`config.mk`:
```
export PLATFORM = asap7
export DESIGN_NAME = dual_fetch_unit
export DESIGN_NICKNAME = d
export VERILOG_FILES = /design/src/rtl/dual_fetch_unit_pkg.sv /design/src/rtl/dual_fetch_unit_queue.sv /design/src/rtl/dual_fetch_unit.sv
export SDC_FILE = /design/constraint.sdc
export NUM_CORES = 1
export LEC_CHECK = 0
export BUFFER_PORTS_ARGS = -buffer_cell BUFx3_ASAP7_75t_R
export CORE_UTILIZATION = 35
export CORNER = WC
export CTS_BUF_LIST = BUFx4_ASAP7_75t_R
export CTS_CLUSTER_DIAMETER = 40
export CTS_CLUSTER_SIZE = 25
export DETAILED_ROUTE_END_ITERATION = 10
export MAX_ROUTING_LAYER = M5
export SETUP_SLACK_MARGIN = 40.0
export SLEW_MARGIN = 25
export SYNTH_ARGS = -nofsm -noshare
export SYNTH_HDL_FRONTEND = slang
export SYNTH_HIERARCHICAL = 1
export SYNTH_MINIMUM_KEEP_SIZE = 0
export SYNTH_SLANG_ARGS = --single-unit
export TNS_END_PERCENT = 1
```
`constraint.sdc`:
```
# times in ps, capacitances in fF
create_clock -name clk -period 670 [get_ports clk]
set_clock_uncertainty 20 [all_clocks]
set_input_delay 0 -clock clk [delete_from_list [all_inputs] [get_ports clk]]
set_output_delay 0 -clock clk [all_outputs]
set_load 5 [all_outputs]
```
`src/rtl/dual_fetch_unit_pkg.sv`:
```
// kl_fetch_pkg: shared constants and types for the dual-issue fetch front end.
//   PC_W / INSN_W : default address and instruction widths
//   pc_t / insn_t : address and instruction word types
//   TAKE_*        : encoding of the issue stage's per-cycle consume count
package kl_fetch_pkg;

   localparam int PC_W   = 9;
   localparam int INSN_W = 16;

   typedef logic [PC_W-1:0]   pc_t;
   typedef logic [INSN_W-1:0] insn_t;

   localparam logic [1:0] TAKE_NONE = 2'd0;
   localparam logic [1:0] TAKE_ONE  = 2'd1;
   localparam logic [1:0] TAKE_TWO  = 2'd2;

endpackage

```
`src/rtl/dual_fetch_unit_queue.sv`:
```
// fetch_queue: circular instruction buffer for the fetch front end.
//   clk, reset      : clock, synchronous active-high reset
//   flush_i         : drop all entries (branch redirect)
//   wr_en_i/wr_data_i : push one word at tail
//   pop_i           : words removed at head this cycle (already clamped to count_o)
//   rd0_o / rd1_o   : raw entries at head and head+1 (caller masks with count)
//   count_o         : number of valid entries
module fetch_queue
   import kl_fetch_pkg::*;
#(
   parameter int DEPTH = 4,
   parameter int W     = INSN_W,
   localparam int AW   = $clog2(DEPTH),
   localparam int CW   = AW + 1
) (
   input  logic          clk,
   input  logic          reset,
   input  logic          flush_i,
   input  logic          wr_en_i,
   input  logic [W-1:0]  wr_data_i,
   input  logic [1:0]    pop_i,
   output logic [W-1:0]  rd0_o,
   output logic [W-1:0]  rd1_o,
   output logic [CW-1:0] count_o
);

   logic [W-1:0]  mem_q [DEPTH];
   logic [AW-1:0] head_q, tail_q;
   logic [CW-1:0] count_q;

   // Storage has no reset; entries are only observed through count.
   always_ff @(posedge clk) begin
      if (wr_en_i && !reset && !flush_i) mem_q[tail_q] <= wr_data_i;
   end

   always_ff @(posedge clk) begin
      if (reset || flush_i) begin
         head_q  <= '0;
         tail_q  <= '0;
         count_q <= '0;
      end else begin
         // Pointers wrap naturally because DEPTH is a power of two.
         tail_q  <= tail_q + AW'(wr_en_i);
         head_q  <= head_q + AW'(pop_i);
         count_q <= count_q + CW'(wr_en_i) - CW'(pop_i);
      end
   end

   assign rd0_o   = mem_q[head_q];
   assign rd1_o   = mem_q[head_q + AW'(1)];
   assign count_o = count_q;

endmodule

```
`src/rtl/dual_fetch_unit.sv`:
```
// dual_fetch_unit: instruction fetch front end feeding the p0/p1 issue pair.
//   clk, reset                 : clock, synchronous active-high reset
//   imem_addr/imem_rd          : read request to the 1-cycle-latency instruction memory
//   imem_rdata                 : data for the previous cycle's request
//   p0_IR_out/p1_IR_out        : two oldest queued words (0 when not valid)
//   p0_valid/p1_valid          : queue holds >=1 / >=2 words
//   take                       : words consumed this cycle (0..2; 3 treated as 2)
//   redirect/redirect_pc       : flush the queue and refetch from redirect_pc
// ASSERT_TAKE enables the simulation check that take never exceeds the valid count.
module dual_fetch_unit #(
   parameter int              PC_W        = kl_fetch_pkg::PC_W,
   parameter int              INSN_W      = kl_fetch_pkg::INSN_W,
   parameter int              DEPTH       = 4,
   parameter logic [PC_W-1:0] RESET_PC    = '0,
   parameter bit              ASSERT_TAKE = 1'b1
) (
   input  logic              clk,
   input  logic              reset,
   output logic [PC_W-1:0]   imem_addr,
   output logic              imem_rd,
   input  logic [INSN_W-1:0] imem_rdata,
   output logic [INSN_W-1:0] p0_IR_out,
   output logic [INSN_W-1:0] p1_IR_out,
   output logic              p0_valid,
   output logic              p1_valid,
   input  logic [1:0]        take,
   input  logic              redirect,
   input  logic [PC_W-1:0]   redirect_pc
);
   import kl_fetch_pkg::*;

   localparam int CW = $clog2(DEPTH) + 1;

   logic [PC_W-1:0]   pc_q, pc_d;
   logic              inflight_q, inflight_d;
   logic [CW-1:0]     count;
   logic [INSN_W-1:0] rd0, rd1;
   logic [1:0]        take_eff, pop;
   logic              credit, wr_en;

   always_comb begin
      take_eff   = (take > TAKE_TWO) ? TAKE_TWO : take;
      // Over-take is clamped; count is at most 1 whenever it is the smaller side.
      pop        = (CW'(take_eff) > count) ? count[1:0] : take_eff;
      // Same-cycle pop is deliberately not credited, so the queue cannot overflow.
      credit     = (int'(count) + int'(inflight_q)) < DEPTH;
      // A word returning during a redirect belongs to the abandoned stream.
      wr_en      = inflight_q && !redirect && !reset;
      imem_rd    = 1'b0;
      imem_addr  = pc_q;
      pc_d       = pc_q;
      inflight_d = 1'b0;
      if (reset) begin
         imem_rd = 1'b0;
      end else if (redirect) begin
         imem_rd    = 1'b1;
         imem_addr  = redirect_pc;
         pc_d       = redirect_pc + PC_W'(1);
         inflight_d = 1'b1;
      end else if (credit) begin
         imem_rd    = 1'b1;
         pc_d       = pc_q + PC_W'(1);
         inflight_d = 1'b1;
      end
   end

   always_ff @(posedge clk) begin
      if (reset) begin
         pc_q       <= RESET_PC;
         inflight_q <= 1'b0;
      end else begin
         pc_q       <= pc_d;
         inflight_q <= inflight_d;
      end
   end

   fetch_queue #(.DEPTH(DEPTH), .W(INSN_W)) u_queue (
      .clk       (clk),
      .reset     (reset),
      .flush_i   (redirect),
      .wr_en_i   (wr_en),
      .wr_data_i (imem_rdata),
      .pop_i     (pop),
      .rd0_o     (rd0),
      .rd1_o     (rd1),
      .count_o   (count)
   );

   // Outputs are forced idle during the reset cycle itself, before state clears.
   assign p0_valid  = !reset && (count >= CW'(1));
   assign p1_valid  = !reset && (count >= CW'(2));
   assign p0_IR_out = p0_valid ? rd0 : '0;
   assign p1_IR_out = p1_valid ? rd1 : '0;

   always_ff @(posedge clk) begin
      if (ASSERT_TAKE && !reset && !redirect)
         assert (take != 2'd3 && CW'(take) <= count);
   end

endmodule

```
==> results of run 1 <==
-- path summary, 6_finish.rpt --
kind,startpoint,end,slack [ps]
max reg2reg,u_queue/count_o[1],u_queue/count_o[2],102
min,redirect_pc[0],pc_q[1],2
min reg2reg,u_queue/mem_q[0][9],u_queue/mem_q[0][9],81
max,u_queue/head_q[0],p0_IR_out[12],87
-- power groups by stage --
stage	combinational [mW]	clock, mW	sequential, mW
detailed placement	0.146	0	0.146
floorplan	0.127	0	0.142
CTS	0.153	0.0652	0.141
finish	0.153	0.0648	0.141
global placement	0.144	0	0.145
global route	0.160	0.0683	0.142
-- per-stage QoR --
stage	setup slack, ps	power, mW	utilization
floorplan	48.7	0.269	-
global placement	121	0.289	0.385
detailed placement	108	0.292	0.385
CTS	90.0	0.359	0.420
global route	70.3	0.370	0.422
finish	87.4	0.359	0.422
-- Yosys cell counts (2+ instances only) --
cell	n	area [um2]
OAI21x1	7	0.816
XNOR2x2	4	0.642
AO21x2	11	1.12
AND2x2	24	2.10
OR5x1	16	1.87
AND3x1	22	1.92
OR4x1	17	1.74
BUFx6f	4	0.583
AND2x4	2	0.292
BUFx2	51	3.72
DFFHQNx1	81	23.6
AND5x1	16	1.87
NAND2x1	44	3.85
AOI21x1	9	1.05
NOR2x1	45	3.94
INVx2	2	0.117
XOR2x2	3	0.481
OR2x2	5	0.437
OA21x2	44	4.49
OA211x2	36	4.20
INVx1	80	3.50
BUFx3	7	0.612
AOI22x1	2	0.292
OR3x1	10	0.875
AND4x1	19	1.94
AO21x1	100	8.75
NAND2x2	2	0.292
OAI22x1	2	0.292
-- sequential cells by signal (all words and copies together) (netlist names) --
signal,cells
inflight_q,1
pc_q,9
u_queue/count_o,3
u_queue/head_q,2
u_queue/mem_q,64
u_queue/tail_q,2
-- kinds of logic after synthesis --
logic type      share of synthesized area
compound gates                      0.283
simple gates                        0.278
fa+ha+maj                         0.00265
flops                               0.307
xor+xnor                           0.0191
buf+inv                             0.111
-- area by class of cell --
| cell class | count | area (um2) | area share |
|---|---|---|---|
| clock buffer | 10 | 1.02 | 0.0112 |
| tap | 108 | 3.15 | 0.0346 |
| timing repair buffer | 176 | 14.1 | 0.155 |
| clock inverter | 6 | 0.423 | 0.00465 |
| sequential | 81 | 23.7 | 0.260 |
| multi-input combinational | 450 | 44.9 | 0.494 |
| inverter | 82 | 3.63 | 0.0399 |
-- worst max-delay path, cell delays in order, from the launching register on --
cell and delay, ps:
DFFHQNx3 180, BUFx5 94, NAND2x1 35, OA211x2 44, AO21x1 24, AND3x1 37
BUFx3 37
-- routing by layer --
metal,vias to the layer above,track usage,share of wire
M7,-,-,0
M6,0,-,0
M5,0,0.0214,0.027
M4,54,0.0169,0.069
M3,347,0.177,0.52
M2,3506,0.175,0.38
M1,2594,-,-
==> out/metrics.csv, run 1 <==
stage;metric;value;unit
layout;fillcell total;1123;
routing;M3 routed WL;997;um
routing;wire length on M4;133;um
flow_run;MaxCap Viol Count;0;
timing;Setup TNS;0;ps
synth;Ys Warns;33;
routing;vias per cell;7.12;
placement;port bufs;73;
placement;Placed Instances;809;
clocking;CTS Hold Buffers Added;83;
clocking;CTS Sinks;81;
synth;Post-Syn Area per Cell;0.114;um2
layout;most frequent cells in the layout;AO21x1 (100), BUFx2 (97), INVx1 (79);
die;die span in x;16.8;um
clocking;H-tree levels;3;
synth;sequential element share of the synthesized area;0.307;
clocking;post-CTS sizing;0;
clocking;CTS Buf Count;9;
layout;post-route insts no fill;913;
run_status;status;complete, no violations;
placement;GP Congestion;0.598;
timing;period utilisation layout;0.869;
global_route;first-pass GRT wire length;2.99;mm
global_route;largest net degree at the start of global routing;67;
pwr;clock share of power;0.181;
pwr;VDD IR max;1.29;mV
timing;Max Slew Vio Count;0;
worst_setup_path;critical path endpoint category;output pin;
die;core area;216;um2
pwr;Pint;0.223;mW
die;Die Ht;16.8;um
timing;unrepaired setup endpoints after global routing;false;
clocking;postcts setup bufs;0;
worst_setup_path;R2R cell count;10;
die;number of cell rows;54;
synth;ys async rst share;0;
hold_path;Hold Path Cell Cnt;6;
pwr;Net Sw Frac;0.376;
timing;Fin Hold WS;1.93;ps
synth;Most used DFF post-synth;DFFHQNx1;
layout;commonest non-fill, non-tap cell in the layout;AO21x1;
routing;ANT nets after route;0;
pwr;NetSw;0.135;mW
clocking;CTS Root Cell;BUFx4;
routing;drt pass-1 iters;4;
clocking;Worst-Skew Late Latency;95;ps
pwr;Reg power frac;0.393;
routing;M2 wire length;740;um
timing;Fin. Hold Viols;0;
synth;Yosys cell types;38;
synth;post-synth net total;706;
layout;share of layout cells above drive strength 1;0.412;
pwr;Comb pwr share;0.426;
clocking;clock buffer depth;2;
pwr;total power divided by cell area;3940;nW/um2
placement;HPWL Detailed;1.24;mm
die;Initial Utilization;0.357;
layout;Final nets;831;
clocking;clock-pin slew on the worst setup and hold paths;42;ps
timing;post-route minimum period;583;ps
routing;residual DRC count;0;
worst_setup_path;CP arrival;563;ps
global_route;GRT Overall Usage;0.106;
synth;Yosys reg bits;81;
global_route;grt ovf;0;
pwr;LEAKAGE;1290;nW
worst_setup_path;crit path max fanout;33;
hold_path;Worst Hold Class;in -> reg;
worst_setup_path;crit start category;flip-flop;
routing;via count;6501;
placement;placed cell areas;83.0;um2
timing;Worst slew margin;0.296;
die;IO Pins;74;
synth;cell count after synthesis;675;
routing;WL per Instance;2.11;um
die;die area;283;um2
clocking;CTS tree;done;
synth;Post-Syn Area;77.1;um2
global_route;vias in the first global route;6127;
worst_setup_path;Data required, critical path;650;ps
routing;Total Wirelength;1.92;mm
layout;Antenna diodes;0;
layout;post-route cell area;90.9;um2
worst_setup_path;Crit Path Category;reg -> out;
timing;slew at the pin closest to its max-slew limit;225;ps
timing;fmax;1720;MHz
routing;drt initial violations;158;
layout;Synth-to-Final Area Change;18.0;%
timing;endpoints failing setup;0;
No activity file was read; power rests on OpenSTA's default activity.
==> inputs of run 2 (changes only) <==
Settings changed: BUFFER_PORTS_ARGS -buffer_cell BUFx3_ASAP7_75t_R to not set, CORE_ASPECT_RATIO set to 1.75, DONT_BUFFER_PORTS set to 1, SLEW_MARGIN 25 to 40.
==> run 2 against run 1 <==
Highest routed layer unchanged. Global-route usage rose by 0.49 points. Largest cell class unchanged. Core utilization is 0.097 points higher. Final cell count increased by 2.6%. Clock-buffer cell count up 1. Critical path type is now reg -> reg.
==> out/metrics.csv, run 2 (same netlist as run 1, synthesis figures left out) <==
stage;metric;value;unit;change
timing;Setup TNS;0;ps;unchanged
die;core area;217;um2;+0.73%
worst_setup_path;Data required, critical path;730;ps;+80 ps
layout;Antenna diodes;0;;unchanged
worst_setup_path;crit path max fanout;5;;-85%
routing;ANT nets after route;0;;unchanged
routing;Total Wirelength;1.99;mm;+3.5%
clocking;postcts setup bufs;0;;unchanged
global_route;grt ovf;0;;unchanged
layout;Seq. cell area;23.7;um2;about the same
routing;top layer in use;M5;;
global_route;vias in the first global route;6221;;+1.5%
hold_path;Worst Hold Class;in -> reg;;
layout;commonest non-fill, non-tap cell in the layout;BUFx2;;
clocking;CTS Sinks;81;;unchanged
routing;M3 routed WL;1.11;mm;+12%
routing;vias per cell;6.92;;-2.8%
routing;residual DRC count;0;;unchanged
clocking;H-tree levels;3;;unchanged
worst_setup_path;R2R cell count;12;;+2
layout;most frequent cells in the layout;BUFx2 (140), AO21x1 (100), INVx1 (79);;
layout;final core occ;0.423;;+0.000971
clocking;clock-pin slew on the worst setup and hold paths;39;ps;-3 ps
timing;Worst slew margin;0.507;;+0.211
pwr;VDD IR max;1.85;mV;+44%
timing;slew at the pin closest to its max-slew limit;158;ps;-67.6 ps
layout;fillcell total;1111;;-1.1%
pwr;LEAKAGE;1270;nW;-1.8%
layout;max reg flops;64;;unchanged
layout;post-route cell area;91.8;um2;+0.96%
layout;share of layout cells above drive strength 1;0.405;;-0.00763
die;number of cell rows;72;;+33%
global_route;GRT Overall Usage;0.111;;+0.00489
timing;Fin. Hold Viols;0;;unchanged
hold_path;HP Start;take[1];;
clocking;CTS Buf Count;9;;unchanged
worst_setup_path;worst r2r src;u_queue/count_o[1];;
clocking;CTS Root Cell;BUFx4;;
die;die span in x;13.2;um;-22%
hold_path;Hold Path Cell Cnt;5;;-1
clocking;Worst-Skew Late Latency;94;ps;about the same
die;Initial Utilization;0.355;;-0.00259
timing;fmax;1650;MHz;-3.7%
global_route;first-pass GRT wire length;3.11;mm;+4.1%
layout;Final nets;819;;-1.4%
placement;placed cell areas;79.3;um2;-4.5%
clocking;post-CTS sizing;0;;unchanged
worst_setup_path;CP arrival;665;ps;+103 ps
clocking;CTS Hold Buffers Added;129;;+55%
placement;pre-CTS WS;97.5;ps;-10.1 ps
worst_setup_path;critical path, cell by cell;INVx2 -> OR3x1 -> OAI21x1 -> BUFx2 -> NOR2x1 -> XNOR2x2 -> AND2x2 -> FAx1 -> XNOR2x2 -> OR3x1 -> AOI21x1 -> BUFx2;;
hold_path;worst-case hold path end point;u_queue/head_q[1];;
flow_run;MaxCap Viol Count;0;;unchanged
timing;endpoints failing setup;0;;unchanged
placement;GP Congestion;0.589;;-1.6%
routing;wire length on M4;139;um;+4.5%
layout;Synth-to-Final Area Change;19.1;%;
timing;PnR worst setup slack;64.8;ps;-22.6 ps
die;Die Ht;21.6;um;+28%
routing;drt pass-1 iters;3;;-1
routing;via count;6485;;-0.25%
timing;period utilisation layout;0.903;;+0.0338
routing;WL per Instance;2.12;um;+0.88%
worst_setup_path;delay of the slowest critical-path stage;109;ps;-71 ps
timing;unrepaired setup endpoints after global routing;false;;
clocking;clock buffer depth;2;;unchanged
timing;Max Slew Vio Count;0;;unchanged
global_route;largest net degree at the start of global routing;81;;+21%
worst_setup_path;R2R setup slack;65;ps;-38 ps
pwr;total power divided by cell area;4020;nW/um2;+2.0%
worst_setup_path;Worst Path Buf+Inv;3;;+1
worst_setup_path;Worst path top cell family by delay;simple AND/OR/NAND/NOR gates;;
layout;Biggest register;u_queue/mem_q;;
run_status;status;complete, no violations;;
placement;HPWL Detailed;1.34;mm;+8.8%
layout;area of the multi-input gates;44.9;um2;unchanged
routing;drt initial violations;122;;-23%
worst_setup_path;crit start category;flip-flop;;
die;IO Pins;74;;unchanged
worst_setup_path;FF-to-FF End;u_queue/count_o[2];;
worst_setup_path;critical path endpoint category;flip-flop;;
timing;post-route minimum period;605;ps;+22.6 ps
die;die area;286;um2;+0.83%
placement;port bufs;0;;-100%
clocking;CTS tree;done;;
worst_setup_path;slowest CP cell;DFFHQNx1;;
worst_setup_path;Crit Path Category;reg -> reg;;
routing;M2 wire length;683;um;-7.7%
pwr;Power Total;0.369;mW;+3.0%
run 2: changes by cell type in the layout (fill, tap and decap cells not counted), moves of 2 or more:
cell     before  now
BUFx12        0    2
BUFx6f        1    9
BUFx16f       0    2
BUFx4        10   12
BUFx12f       0    2
BUFx5         2    0
BUFx3        75    8
BUFx2        97  140
run 2: cell type report:
cell class / count / area share
multi-input cells: 450 / 0.489
flip-flops and latches: 81 / 0.258
repair buffers: 164 / 0.152
well taps: 144 / 0.0457
inverters: 82 / 0.0395
clock buffers: 11 / 0.0122
clock inverters: 5 / 0.00333
run 2: worst max path at each step:
| stage | startpoint | endpoint | slack, ps | depth (start not counted) |
|---|---|---|---|---|
| 2_1_floorplan | u_queue/count_o[1] | u_queue/count_o[2] | 49 | 13 |
| 3_3_place_gp | u_queue/count_o[1] | u_queue/count_o[2] | 119 | 10 |
| 3_5_place_dp | u_queue/count_o[1] | u_queue/count_o[2] | 98 | 10 |
| 4_1_cts | u_queue/count_o[1] | u_queue/count_o[2] | 69 | 12 |
| 5_1_grt | u_queue/count_o[1] | u_queue/count_o[2] | 49 | 12 |
| 6_report | u_queue/count_o[1] | u_queue/count_o[2] | 65 | 12 |
run 2: power breakdown:
part	leakage [nW]	total, mW	internal (mW)	switching (mW)
Sequential	217	0.139	0.132	0.00690
Combinational	1030	0.167	0.0752	0.0908
Clock	22.0	0.0636	0.0248	0.0388
Total	1270	0.369	0.231	0.137
run 2: layer usage:
| layer | global-route usage | vias to the layer above |
|---|---|---|
| M6 | - | 0 |
| M4 | 0.0153 | 46 |
| M7 | - | - |
| M3 | 0.203 | 398 |
| M2 | 0.164 | 3471 |
| M5 | 0.0238 | 0 |
| M1 | - | 2570 |
run 2: metrics by stage:
stage               cells  hold WS (ps)
floorplan             675         -5.21
CTS                   928         0.757
detailed placement    783         -26.1
global route          937          1.49
finish                937          4.32
global placement      770         -26.9
run 2: worst reg2reg max path, delay by kind of cell, from the launching register on:
family / cells / stage delay, ps
xor+xnor: 2 / 133
buf+inv: 3 / 96
simple gates: 4 / 154
compound gates: 2 / 39
fa+ha+maj: 1 / 41
flops: 1 / 109
==> inputs of run 3 (changes only) <==
Settings changed: CTS_BUF_LIST BUFx4_ASAP7_75t_R to BUFx4_ASAP7_75t_R BUFx8_ASAP7_75t_R.
==> run 3 against run 2 <==
Clock-buffer cell count is 3 higher. Via count is 1.4% higher. Register-to-register slack hardly changed. First-iteration DRC count is 4.1% lower. Power is 2.8% higher. Critical path type unchanged. Largest cell class unchanged.
==> out/metrics.csv, run 3 (same netlist as run 1, synthesis figures left out) <==
stage;metric;value;unit;change
routing;Total Wirelength;1.99;mm;about the same
clocking;CTS Sinks;81;;unchanged
layout;Final nets;819;;unchanged
timing;Fin Hold WS;3.97;ps;-0.347 ps
routing;residual DRC count;0;;unchanged
pwr;Pint;0.242;mW;+4.7%
worst_setup_path;worst setup path startpoint;u_queue/count_o[1];;
clocking;post-CTS sizing;0;;unchanged
timing;PnR worst setup slack;64.8;ps;+0.0359 ps
die;die span in x;13.2;um;unchanged
worst_setup_path;worst r2r src;u_queue/count_o[1];;
timing;post-route minimum period;605;ps;-0.0359 ps
layout;fillcell total;1106;;-0.45%
hold_path;Worst Hold Class;in -> reg;;
timing;Max Slew Vio Count;0;;unchanged
pwr;Reg power frac;0.365;;-0.010
clocking;Worst-Skew Late Latency;94;ps;about the same
clocking;H-tree levels;3;;unchanged
die;IO Pins;74;;unchanged
timing;slew at the pin closest to its max-slew limit;157;ps;-1.19 ps
clocking;CTS tree;done;;
layout;area of the multi-input gates;44.9;um2;unchanged
timing;Worst slew margin;0.511;;+0.00372
layout;Antenna diodes;0;;unchanged
pwr;Net Sw Frac;0.358;;-0.0113
pwr;Power Total;0.380;mW;+2.8%
worst_setup_path;delay of the slowest critical-path stage;109;ps;about the same
routing;ANT nets after route;0;;unchanged
clocking;CTS Buf Count;9;;unchanged
worst_setup_path;R2R setup slack;65;ps;about the same
pwr;clock share of power;0.195;;+0.023
routing;drt initial violations;117;;-4.1%
timing;unrepaired setup endpoints after global routing;false;;
worst_setup_path;critical path endpoint category;flip-flop;;
layout;max reg flops;64;;unchanged
clocking;postcts setup bufs;0;;unchanged
worst_setup_path;Crit Path Category;reg -> reg;;
clocking;clock buffer depth;2;;unchanged
layout;post-route insts no fill;937;;unchanged
placement;pre-CTS WS;97.5;ps;unchanged
die;die area;286;um2;unchanged
die;Initial Utilization;0.355;;unchanged
worst_setup_path;critical path, cell by cell;INVx2 -> OR3x1 -> OAI21x1 -> BUFx2 -> NOR2x1 -> XNOR2x2 -> AND2x2 -> FAx1 -> XNOR2x2 -> OR3x1 -> AOI21x1 -> BUFx2;;
worst_setup_path;CP arrival;666;ps;about the same
routing;via count;6576;;+1.4%
worst_setup_path;R2R cell count;12;;unchanged
routing;vias per cell;7.02;;+1.4%
pwr;Comb pwr share;0.440;;-0.012
flow_run;MaxCap Viol Count;0;;unchanged
worst_setup_path;crit path max fanout;5;;unchanged
placement;port bufs;0;;unchanged
layout;Seq. cell area;23.7;um2;unchanged
layout;Biggest register;u_queue/mem_q;;
worst_setup_path;crit start category;flip-flop;;
placement;Placed Instances;783;;unchanged
layout;Synth-to-Final Area Change;19.6;%;
clocking;clock-pin slew on the worst setup and hold paths;40;ps;about the same
timing;Setup TNS;0;ps;unchanged
timing;endpoints failing setup;0;;unchanged
worst_setup_path;FF-to-FF End;u_queue/count_o[2];;
pwr;LEAKAGE;1270;nW;+0.62%
timing;period utilisation layout;0.903;;about the same
clocking;CTS Hold Buffers Added;129;;unchanged
placement;GP Congestion;0.589;;unchanged
timing;Fin. Hold Viols;0;;unchanged
routing;drt pass-1 iters;4;;+1
global_route;grt ovf;0;;unchanged
pwr;NetSw;0.136;mW;-0.34%
clocking;CTS Root Cell;BUFx4;;
placement;HPWL Detailed;1.34;mm;unchanged
die;number of cell rows;72;;unchanged
hold_path;HP Start;take[1];;
pwr;total power divided by cell area;4120;nW/um2;+2.4%
global_route;largest net degree at the start of global routing;81;;unchanged
layout;commonest non-fill, non-tap cell in the layout;BUFx2;;
pwr;VDD IR max;1.82;mV;-2.0%
hold_path;Hold Path Cell Cnt;5;;unchanged
hold_path;worst-case hold path end point;u_queue/head_q[1];;
global_route;first-pass GRT wire length;3.11;mm;unchanged
timing;fmax;1650;MHz;about the same
worst_setup_path;slowest CP cell;DFFHQNx1;;
die;core area;217;um2;unchanged
global_route;vias in the first global route;6226;;+0.080%
layout;share of layout cells above drive strength 1;0.405;;unchanged
die;Die Ht;21.6;um;unchanged
run_status;status;complete, no violations;;
layout;most frequent cells in the layout;BUFx2 (140), AO21x1 (100), INVx1 (79);;
global_route;GRT Overall Usage;0.110;;about the same
worst_setup_path;Data required, critical path;730;ps;about the same
routing;WL per Instance;2.12;um;about the same
run 3: cell count changes in the layout (fill, tap and decap cells not counted):
| cell | before | now |
|---|---|---|
| BUFx8 | 0 | 3 |
| INVx2 | 7 | 4 |
run 3: worst max-delay path by stage:
stage	endpoint	slack (ps)	depth (start not counted)
after CTS	u_queue/count_o[2]	69	12
after floorplan	u_queue/count_o[2]	49	13
after global placement	u_queue/count_o[2]	119	10
final	u_queue/count_o[2]	65	12
after global routing	u_queue/count_o[2]	49	12
after detailed placement	u_queue/count_o[2]	98	10
run 3: critical path, delay by kind of cell, from the launching register on:
kind                       cells  cell delay, ps
and+or+nand+nor                4             154
xor gates and xnor gates       2             132
DFF                            1             109
buffers and inverters          3              95
adders and majority gates      1              41
AOI/OAI and AO/OA              2              38
run 3: layout make-up:
cell class	count	share of cell area
clock buffer	14	0.0179
clock inverter	2	0.00142
inverter	82	0.0394
multi-input combinational	450	0.487
sequential	81	0.257
tap	144	0.0456
timing repair buffer	164	0.151
run 3: per-stage QoR:
step / utilization / cell area, um2
final: 0.424 / 92.2
after global routing: 0.424 / 92.2
after CTS: 0.416 / 90.5
after detailed placement: 0.365 / 79.3
after global placement: 0.356 / 77.5
after floorplan: - / 77.1
run 3: power groups by stage:
stage	Combinational (mW)	Clock (mW)	Sequential, mW
after detailed placement	0.138	0	0.143
final	0.167	0.0741	0.139
after global placement	0.131	0	0.143
after floorplan	0.127	0	0.142
after global routing	0.175	0.0783	0.139
after CTS	0.162	0.0751	0.139
run 3: routing by layer:
layer / up-vias / wire length, um / GRT usage
M7: - / 0 / -
M6: 0 / 0 / -
M5: 0 / 51 / 0.0240
M4: 45 / 137 / 0.0157
M3: 398 / 1120 / 0.203
M2: 3563 / 681 / 0.164
M1: 2570 / - / -
